==> src/rtl/ntt_result_reader_pkg.sv <==
// rtl/ntt_result_reader_pkg.sv - shared NTT constants, memory region encodings and reader FSM states
package ntt_result_reader_pkg;

    localparam int COEF_W    = 16;
    localparam int LANES     = 16;
    localparam int NUM_WORDS = 64;

    // 9-bit coefficient memory address = {region, word}
    localparam logic [1:0] REGION_A      = 2'b00;
    localparam logic [1:0] REGION_B      = 2'b01;
    localparam logic [1:0] REGION_RESULT = 2'b10;

    localparam logic [8:0] RBASE = {REGION_RESULT, 7'd0};

    typedef enum logic [1:0] {
        ST_IDLE,
        ST_ISSUE,
        ST_DRAIN
    } reader_state_t;

endpackage

==> src/rtl/ntt_word_fifo2.sv <==
// rtl/ntt_word_fifo2.sv - two-entry word FIFO with count, simultaneous push/pop and reset clear
// Ports: clk, reset (sync, active-high), push/push_data write side,
//        pop read side, head = oldest entry, count = occupancy 0..2.
module ntt_word_fifo2 #(
    parameter int W = 256
) (
    input  logic         clk,
    input  logic         reset,
    input  logic         push,
    input  logic [W-1:0] push_data,
    input  logic         pop,
    output logic [W-1:0] head,
    output logic [1:0]   count
);

    logic [W-1:0] slot1;

    // slot 0 (head) is always the oldest entry; a pop shifts slot 1 down
    always_ff @(posedge clk) begin
        if (reset) begin
            head  <= '0;
            slot1 <= '0;
            count <= 2'd0;
        end else begin
            case ({push, pop})
                2'b10: begin
                    if (count == 2'd0) head  <= push_data;
                    else               slot1 <= push_data;
                    count <= count + 2'd1;
                end
                2'b01: begin
                    head  <= slot1;
                    count <= count - 2'd1;
                end
                2'b11: begin
                    if (count == 2'd1) begin
                        head <= push_data;
                    end else begin
                        head  <= slot1;
                        slot1 <= push_data;
                    end
                end
                default: ;
            endcase
        end
    end

    always_ff @(posedge clk) begin
        if (!reset) begin
            assert (!(push && !pop && count == 2'd2));
            assert (!(pop && count == 2'd0));
        end
    end

endmodule

==> src/rtl/ntt_result_reader.sv <==
// rtl/ntt_result_reader.sv - unloads the NTT result region and streams it one coefficient per beat
// Ports: clk, reset (sync, active-high), start (unload request),
//        raddr/ren/rdata coefficient memory read port (1-cycle latency),
//        out_data/out_valid/out_ready/out_last coefficient stream,
//        busy (unload in progress), done (pulse after final beat).
module ntt_result_reader
    import ntt_result_reader_pkg::*;
#(
    parameter int         COEF_W    = ntt_result_reader_pkg::COEF_W,
    parameter int         LANES     = ntt_result_reader_pkg::LANES,
    parameter int         NUM_WORDS = ntt_result_reader_pkg::NUM_WORDS,
    parameter logic [8:0] RBASE     = ntt_result_reader_pkg::RBASE
) (
    input  logic                      clk,
    input  logic                      reset,
    input  logic                      start,
    output logic [8:0]                raddr,
    output logic                      ren,
    input  logic [COEF_W*LANES-1:0]   rdata,
    output logic [COEF_W-1:0]         out_data,
    output logic                      out_valid,
    input  logic                      out_ready,
    output logic                      out_last,
    output logic                      busy,
    output logic                      done
);

    localparam int WC_W = $clog2(NUM_WORDS + 1);
    localparam int LI_W = $clog2(LANES);

    generate
        if (RBASE[8:7] != REGION_RESULT || (int'(RBASE[6:0]) + NUM_WORDS - 1) > 127) begin : g_bad_rbase
            $error("result words must lie inside the result region");
        end
    endgenerate

    reader_state_t             state;
    logic [WC_W-1:0]           wc;      // words issued
    logic [WC_W-1:0]           oc;      // words fully streamed
    logic [LI_W-1:0]           li;      // lane within head word
    logic                      rvalid;  // rdata holds a returning word this cycle
    logic [1:0]                fifo_count;
    logic [COEF_W*LANES-1:0]   head;
    logic                      hs;
    logic                      pop;
    logic                      credit;

    ntt_word_fifo2 #(.W(COEF_W*LANES)) u_fifo (
        .clk       (clk),
        .reset     (reset),
        .push      (rvalid),
        .push_data (rdata),
        .pop       (pop),
        .head      (head),
        .count     (fifo_count)
    );

    // Stream comes straight off the FIFO head: it only changes on a handshake,
    // so data stays stable under backpressure and a pop+push keeps beats back-to-back.
    assign out_valid = (fifo_count != 2'd0);
    assign out_data  = out_valid ? head[li*COEF_W +: COEF_W] : '0;
    assign out_last  = out_valid && (oc == WC_W'(NUM_WORDS - 1)) && (li == LI_W'(LANES - 1));
    assign hs        = out_valid && out_ready;
    assign pop       = hs && (li == LI_W'(LANES - 1));

    // Words buffered plus words still in flight (issued now, or returning now)
    // never exceed the two FIFO slots.
    assign credit = (3'(fifo_count) + 3'(ren) + 3'(rvalid)) < 3'd2;

    always_ff @(posedge clk) begin
        if (reset) begin
            state  <= ST_IDLE;
            wc     <= '0;
            oc     <= '0;
            li     <= '0;
            rvalid <= 1'b0;
            raddr  <= 9'd0;
            ren    <= 1'b0;
            busy   <= 1'b0;
            done   <= 1'b0;
        end else begin
            rvalid <= ren;
            done   <= 1'b0;
            if (hs) li <= pop ? '0 : li + LI_W'(1);
            if (pop) oc <= oc + WC_W'(1);

            case (state)
                ST_IDLE: begin
                    ren <= 1'b0;
                    if (start) begin
                        // first read goes out immediately so it lands in the next cycle
                        busy  <= 1'b1;
                        ren   <= 1'b1;
                        raddr <= RBASE;
                        wc    <= WC_W'(1);
                        oc    <= '0;
                        li    <= '0;
                        state <= (NUM_WORDS == 1) ? ST_DRAIN : ST_ISSUE;
                    end
                end
                ST_ISSUE: begin
                    if (credit) begin
                        ren   <= 1'b1;
                        raddr <= RBASE + 9'(wc);
                        wc    <= wc + WC_W'(1);
                        if (wc == WC_W'(NUM_WORDS - 1)) state <= ST_DRAIN;
                    end else begin
                        ren <= 1'b0;
                    end
                end
                ST_DRAIN: begin
                    ren <= 1'b0;
                    if (hs && out_last) begin
                        state <= ST_IDLE;
                        busy  <= 1'b0;
                        done  <= 1'b1;
                    end
                end
                default: state <= ST_IDLE;
            endcase
        end
    end

endmodule
==> config.mk <==
export PLATFORM = ihp-sg13g2
export DESIGN_NAME = ntt_result_reader
export DESIGN_NICKNAME = d
export VERILOG_FILES = /design/src/rtl/ntt_result_reader_pkg.sv /design/src/rtl/ntt_word_fifo2.sv /design/src/rtl/ntt_result_reader.sv
export SDC_FILE = /design/constraint.sdc
export NUM_CORES = 1
export LEC_CHECK = 0
export BUFFER_PORTS_ARGS = -buffer_cell sg13g2_buf_2
export CORE_ASPECT_RATIO = 0.75
export CORE_MARGIN = 24
export CORE_UTILIZATION = 32
export DETAILED_ROUTE_END_ITERATION = 12
export GPL_TIMING_DRIVEN = 0
export PLACE_DENSITY = 0.59
export SKIP_CTS_REPAIR_TIMING = 1
export SLEW_MARGIN = 10
export SYNTH_ARGS = -nofsm -noshare
export SYNTH_HDL_FRONTEND = slang
export SYNTH_SLANG_ARGS = --single-unit
==> constraint.sdc <==
create_clock -name clk -period 2.5 [get_ports clk]
set_input_delay 0.25 -clock clk [delete_from_list [all_inputs] [get_ports clk]]
set_output_delay 0.25 -clock clk [all_outputs]
set_load 0.005 [all_outputs]
* Word level (Yosys, flattened, before mapping) *
Index checks and enable logic that the tools add are counted.

word-level totals
  bits of input ports = 260
  logic and storage cells = 92
  flip-flop bits (word level) = 547
  output and inout port bits = 30

operators by class
  shift operators = 1
  magnitude comparators = 1
  bitwise operators = 1
  mux-type cells = 33
  reductions and logical operators = 20
  add/subtract/negate cells = 8
  eq/ne operators = 16

operators with widths
  operator                                                               count
  256-bit two-way mux                                                    4
  256-bit one-hot mux with 3 select lines                                1
  256-bit one-hot mux with 2 select lines                                1
  256-bit by 9-bit variable part select with 16-bit output               1
  7-bit two-way mux                                                      5
  9-bit two-way mux                                                      2
  9-bit one-hot mux with 2 select lines                                  1
  16-bit two-way mux                                                     1
  4-bit two-way mux                                                      4
  7-bit by 1-bit adder with 7-bit output, second input constant          2
  7-bit by 6-bit equality test with 1-bit output, second input constant  2
  7-bit one-hot mux with 2 select lines                                  1
  2-bit != test, second input constant                                   6
  2-bit nonzero test                                                     5
  9-bit by 7-bit adder with 9-bit output, first input constant           1
  3-bit AND reduction                                                    3
  2-bit two-way mux                                                      4
  2-bit by 1-bit equality test with 1-bit output, second input constant  3
  2-bit equality test, second input constant                             3
  2-bit one-hot mux with 3 select lines                                  1
  3-bit nonzero test                                                     2
  1-bit logical AND                                                      5
  1-bit two-way mux                                                      5
  4-bit by 1-bit adder with 4-bit output, second input constant          1
  15 further kinds                                                       16

* Longest topological paths before layout *
Gate-level depths: netlist of the first run.

  depth after elaboration = 7
  gate-level depth with buffers = 11
  mapped depth without buffers = 6

* Cells and area by module *
From an unflattened synthesis of the first run, not the netlist that was laid out.

unflattened totals
  cells, all modules = 2917
  area total of the unflattened synthesis = 54587.8 um^2

modules (own cells, without submodules)
  module             cells each  times used  area each (um^2)
  ntt_word_fifo2     2560        1           47883.8
  ntt_result_reader  357         1           6704.0

* Worst setup path before layout of the first run *
Ideal clock, no wire load.

  kind = register -> output
  start = reg li[2]
  end = out out_data[14]
  buffers on the path = 3
  cell stages (with the launch flop) = 7
  data required time = 2250 ps
  arrival time = 1039 ps
  slack = 1211 ps
  path through = dfrbpq_1 buf_8 buf_2 buf_2 mux4_1 nor4_1 a21o_1

on the way
  cells in the longest elaborated chain, start to end = 2

ends and longest elaborated chain
  item                                                      RTL line                 text
  from (decl)                                               ntt_result_reader.sv:40  logic [LI_W-1:0] li;
  from (signal assigned)                                    ntt_result_reader.sv:84  if (hs) li <= pop ? '0 : li + LI_W'(1);
  256-bit by 9-bit variable part select with 16-bit output  ntt_result_reader.sv:61  assign out_data = out_valid ? head[li*COEF_W +: COEF_W] : '0;
  16-bit two-way mux                                        ntt_result_reader.sv:61
  to (decl)                                                 ntt_result_reader.sv:20  output logic [COEF_W-1:0] out_data,

Every way passes these cells.

* Final worst setup path of the first run *
  start = reg li[2]
  end = out out_data[9]

The elaborated chain is that of the path after synthesis.

==> results of run 1 <==
==> kinds of logic after synthesis <==
| logic type | Yosys count |
|---|---|
| flops | 546 |
| compound gates | 1088 |
| mux | 91 |
| buf+inv | 300 |
| other cells | 2 |
| xor+xnor | 14 |
| simple gates | 911 |
==> power by group through the flow <==
stage	clock, W	combinational [W]	sequential, W
floorplan	0	0.000944	0.0125
global placement	0	0.00141	0.0127
detailed placement	0	0.00150	0.0127
CTS	0.00863	0.00151	0.0126
global route	0.00895	0.00168	0.0126
finish	0.00861	0.00153	0.0126
==> layer usage <==
metal	vias up	routed length [um]
Metal1	12500	-
Metal4	24	5720
Metal5	-	322
Metal2	11300	69800
Metal3	594	83200
==> critical path, cell delays in order (launching register included) <==
cell,delay [ns]
dfrbpq_1,0.19
buf_8,0.08
buf_4,0.13
buf_2,0.13
buf_2,0.21
buf_2,0.19
buf_4,0.18
mux4_1,0.16
a21oi_1,0.09
o21ai_1,0.29
buf_2,0.16
==> worst paths after layout <==
kind / from / slack [ns] / to / depth (start not counted)
worst max-delay path: li[2] / 0.1 / out_data[9] / 10
worst min-delay path: rdata[48] / 0.08 / u_fifo.slot1[48] / 3
worst max register to register: li[0] / 0.17 / u_fifo.head[85] / 13
worst min register to register: raddr[8] / 0.29 / raddr[8] / 2
==> flip-flops by register name, summed over array words and instances (netlist names) <==
register      count
done              1
busy              1
oc                7
wc                7
u_fifo.head     256
rvalid            1
state             2
u_fifo.slot1    256
u_fifo.count      2
ren               1
li                4
raddr             8
==> through the flow <==
step | power, W | TNS, ns | instance area, um^2 | cells
final | 0.0227 | 0 | 65900 | 4134
after global routing | 0.0233 | 0 | 65900 | 4134
after CTS | 0.0227 | -30.26 | 65800 | 4134
after detailed placement | 0.0142 | -24.29 | 61300 | 4036
after global placement | 0.0141 | 0 | 59500 | 3784
after floorplan | 0.0134 | 0 | 56900 | 3497
==> final cells by class <==
| cell class | count | area share (%) |
|---|---|---|
| clock buffer | 98 | 6.75 |
| tie | 547 | 6.03 |
| multi-input combinational | 2104 | 32.1 |
| sequential | 546 | 40.6 |
| buffer | 285 | 7.59 |
| timing repair buffer | 539 | 6.84 |
| inverter | 15 | 0.132 |
==> placed cells by master, fill, tap and decap left out, drive strengths merged <==
master,netlist,layout
nor3,20,20
mux2,34,34
nor2,54,54
nand4,1,1
or2,3,3
tielo,1,1
mux4,57,57
xnor2,6,6
xor2,8,8
a21oi,776,776
o21ai,284,284
inv,15,15
and2,17,17
and3,2,2
nor2b,4,4
dfrbpq,546,546
nor4,6,6
nand2,781,781
a22oi,6,6
a21o,10,10
tiehi,1,546
and4,1,1
a221oi,12,12
nand3,13,13
nand2b,8,8
buf,285,922
nand3b,1,1
==> results.ini, run 1 <==
[run_status]
status=finished, violations left
violations=max-fanout violations

[synth]
synth_cell_type_count=37
synthXorXnorAreaFrac_pct=0.384
yosys-mux-area-fraction_pct=5.27
synthSimpleGateAreaFrac_pct=12.8
syn_avg_cell_area_um2=17.9
synth_most_common_cell=nand2_1
synth_top_area_share_pct=50.5
synth_compound_area_share_pct=21.4
synth_commonest_cells=nand2_1 (780), dfrbpq_1 (546), a21oi_1 (533)
synth_seq_cells=546
syn-cell-area_um2=52900
yosys_warnings=1
synth_comb_area_leader=compound AO/OA/AOI/OAI gates
ys_seq_area_share_pct=50.5
synthesis.instances=2952
yosysTopAreaCell=dfrbpq_1
yosys-top-cells-area=dfrbpq_1 (51%), nand2_1 (11%), a21oi_1 (9.1%)
synthFlopType=dfrbpq_1

[grt]
antenna_found_initial=2
grt_pass1_vias=25600
grt_pass1_wl_um=220000
gr-total-overflow=0
grt_start_max_net_pins=17
grtUsagemetal4_pct=0.446
grt_use_total_pct=9.80
gr-max-usage-layer=Metal2
use_metal3_pct=18.7
grt_use_metal2_pct=20.1

[cts]
insertion_delay_ns=0.35
cts_tree=done
cts_root_buf=buf_16
cts_sinks=546
path_clk_slew_ns=0.03
htree_levels=4
clk_path_buf_depth=3
numCtsBuffers=86

[route]
viasPerCell=5.89
routed-via-count=24300
wl_per_cell_um=38.5
first_iter_violations=1633
ant_nets=0
drc=0
dr.pass1.iters=7
wirelength_um=159000

[finish]
num_antenna_cells=0
final_util_pct=40.4
fillers=10000
multi_input_area_um2=21100
area_growth_pct=24.4
layout.nets=4384
ff_latch_area_um2=26700
drive_gt1_share_pct=20.9

[power_and_ir_drop]
p_int_w=0.0186
pwr-share-clk_pct=37.9
powerDensity_nw_per_um2=345
seqPwrFrac_pct=55.4
vdd_drop_max_mv=10.8
p_sw_w=0.00409
switching_share_pct=18.0
p_leak_nw=6500
p_comb_share_pct=6.7

[worst_setup_path]
worstPathArrival_ns=2.15
critPathMaxFanout=8
required_ns=2.25
start_kind=register
critical_path_class=reg2out
worst_setup_path_end_kind=output pin

[sta]
finalSetupViolations=0
timing.hold.ws_ns=0.0771
worst_pin_slew_ns=0.588
fmax_mhz=417
fin_ws_ns=0.0992
grt_setup_unrepaired=false
fanout_violations=1
relSlewSlack_pct=76.6
hold_viol=0
drv_slew=0
fin_crit_sh_pct=96.0
period_minus_slack_ns=2.40
finalClockSkew_ns=0.0138

[worst_hold_path]
hold_path_class=in2reg

[floorplanning]
die_width_um=518
io_pins=290
die_area_um2=207000
start_util_pct=32.4
chipHeight_um=400
coreArea_um2=163000
rows=92
taps=0

[flow_run]
drv_cap=0

[place]
portBuffers=287
hpwl_um=132000
gp_congestion=0.533
dp_slack_ns=-0.322

Note: power is estimated with default switching activity, not from simulation.
==> run 2, diff against run 1 <==
CELL_PAD_IN_SITES_DETAIL_PLACEMENT = 1   (was unset)
CELL_PAD_IN_SITES_GLOBAL_PLACEMENT = 1   (was unset)
PLACE_DENSITY = 0.67   (was 0.59)
==> run 2 against run 1 <==
The run still ends with max-fanout violations unresolved. Routed wire length is 5.7% higher. Critical path depth stayed put. Combinational power is 5% higher. Die area stayed put. Largest power group unchanged. Largest cell class unchanged.
==> results.ini, run 2 (synthesized netlist as in run 1, its figures left out) <==
[power_and_ir_drop]
p_sw_w=0.00415  ; +1.6%
powerDensity_nw_per_um2=344  ; -0.46%
seqPwrFrac_pct=55.2  ; -0.2 points
p_comb_share_pct=7.0  ; +0.3 points
p_int_w=0.0187  ; +0.16%
p_leak_nw=6130  ; -5.7%
vdd_drop_max_mv=11.9  ; +9.6%
switching_share_pct=18.2  ; +0.21 points
pwr-share-clk_pct=37.7  ; -0.2 points

[cts]
cts_root_buf=buf_16
path_clk_slew_ns=0.03  ; about the same
cts_tree=done
htree_levels=4  ; unchanged
insertion_delay_ns=0.35  ; about the same
numCtsBuffers=86  ; unchanged
cts_sinks=546  ; unchanged
clk_path_buf_depth=3  ; unchanged

[sta]
drv_slew=0  ; unchanged
fanout_violations=1  ; unchanged
period_minus_slack_ns=2.43  ; +0.0254 ns
fmax_mhz=412  ; -1.0%
finalClockSkew_ns=0.0130  ; -0.000760 ns
fin_crit_sh_pct=97.1  ; +1.0 points
finalSetupViolations=0  ; unchanged
hold_viol=0  ; unchanged
grt_setup_unrepaired=true
worst_pin_slew_ns=0.547  ; -0.0402 ns
fin_ws_ns=0.0737  ; -0.0254 ns
relSlewSlack_pct=78.2  ; +1.6 points

[place]
portBuffers=287  ; unchanged
hpwl_um=138000  ; +5.1%
dp_slack_ns=-0.280  ; +0.0419 ns
dpl.cell_count=4036  ; unchanged
gp_congestion=0.521  ; -2.2%

[worst_setup_path]
r2r_slack_ns=0.21  ; +0.04 ns
crit_chain=buf_8 > buf_2 > buf_1 > buf_2 > buf_2 > nor3_1 > nor3_2 > a21oi_1 > o21ai_1 > buf_2
worst_setup_path_end_kind=output pin
critical_path_class=reg2out
slowest_delay_ns=0.30  ; about the same
required_ns=2.25  ; about the same
worstPathArrival_ns=2.18  ; +0.03 ns
start_kind=register
crit_family=buffers and inverters
critPathMostFrequentCell=buf_2
cp_num_buf_inv=6  ; -1
critPathMaxFanout=8  ; unchanged
crit_slowest_cell=o21ai_1

[floorplanning]
die_area_um2=207000  ; unchanged
io_pins=290  ; unchanged
chipHeight_um=400  ; unchanged
taps=0  ; unchanged
die_width_um=518  ; unchanged
start_util_pct=32.4  ; unchanged
rows=92  ; unchanged
coreArea_um2=163000  ; unchanged

[route]
ant_nets=0  ; unchanged
viasPerCell=5.88  ; -0.13%
wirelength_um=168000  ; +5.7%
dr.pass1.iters=4  ; -3
first_iter_violations=1201  ; -26%
routed-via-count=24500  ; +0.71%
drc=0  ; unchanged
wl_per_cell_um=40.3  ; +4.8%

[grt]
grt_use_total_pct=10.3  ; +0.51 points
grt_pass1_wl_um=231000  ; +5.2%
antenna_found_initial=2  ; unchanged
gr-total-overflow=0  ; unchanged
grt_pass1_vias=26600  ; +3.9%
grt_start_max_net_pins=17  ; unchanged

[finish]
reg.largest.list=u_fifo.head (256), u_fifo.slot1 (256), raddr (8)
area_growth_pct=25.5
num_antenna_cells=0  ; unchanged
final_cell_mix=nand2_1 (780), dfrbpq_1 (546), tiehi (546)
layout.nets=4419  ; +0.80%
final_util_pct=40.7  ; +0.36 points
drive_gt1_share_pct=20.7  ; -0.15 points
layout.cells.non_filler=4169  ; +0.85%
fillers=11200  ; +11%
mostFrequentLayoutCell=nand2_1
ff_latch_area_um2=26700  ; unchanged
multi_input_area_um2=21100  ; about the same

[run_status]
status=finished, violations left
violations=max-fanout violations

[flow_run]
drv_cap=0  ; unchanged

[worst_hold_path]
hold_path_class=in2reg

run 2: worst paths after layout:
path,start,to,cells after the start
worst max-delay path,li[0],out_data[10],10
worst min-delay path,rdata[141],u_fifo.head[141],3
worst max register to register,li[0],u_fifo.head[36],13
worst min register to register,u_fifo.slot1[95],u_fifo.slot1[95],2
run 2: final cells by class:
cell class                      instances  share of cell area (%)
Buffer                                285                    7.53
Sequential cell                       546                    40.2
Clock buffer                           98                    6.69
Multi-Input combinational cell       2104                    31.8
Inverter                               15                   0.131
Tie cell                              547                    5.97
Timing Repair Buffer                  574                    7.64
run 2: per-stage QoR:
step                hold slack, ns  instance area (um^2)  setup TNS [ns]  total power (W)
finish                      0.0783                 66500               0           0.0228
detailed placement           0.289                 61300          -22.41           0.0142
floorplan                    0.277                 56900               0           0.0134
global placement             0.288                 59500               0           0.0141
CTS                        -0.0301                 65800          -23.83           0.0228
global route               0.00176                 66500         -0.0204           0.0234
run 2: tightest hold or removal path: cells and delay by family:
kind            cells  cell delay [ns]
simple gates        1             0.03
compound gates      1             0.05
buf+inv             1             0.06
run 2: power by group through the flow:
stage / registers [W] / logic [W] / clock network [W]
3_5_place_dp: 0.0127 / 0.00153 / 0
4_1_cts: 0.0126 / 0.00154 / 0.00865
5_1_grt: 0.0126 / 0.00175 / 0.00898
3_3_place_gp: 0.0127 / 0.00143 / 0
2_1_floorplan: 0.0125 / 0.000944 / 0
6_report: 0.0126 / 0.00160 / 0.00862
run 2: metal layers:
layer / track usage, % / wire [um]
Metal4: 0.134 / 3690
Metal5: 0 / 140
Metal3: 19.5 / 86700
Metal2: 21.7 / 77600
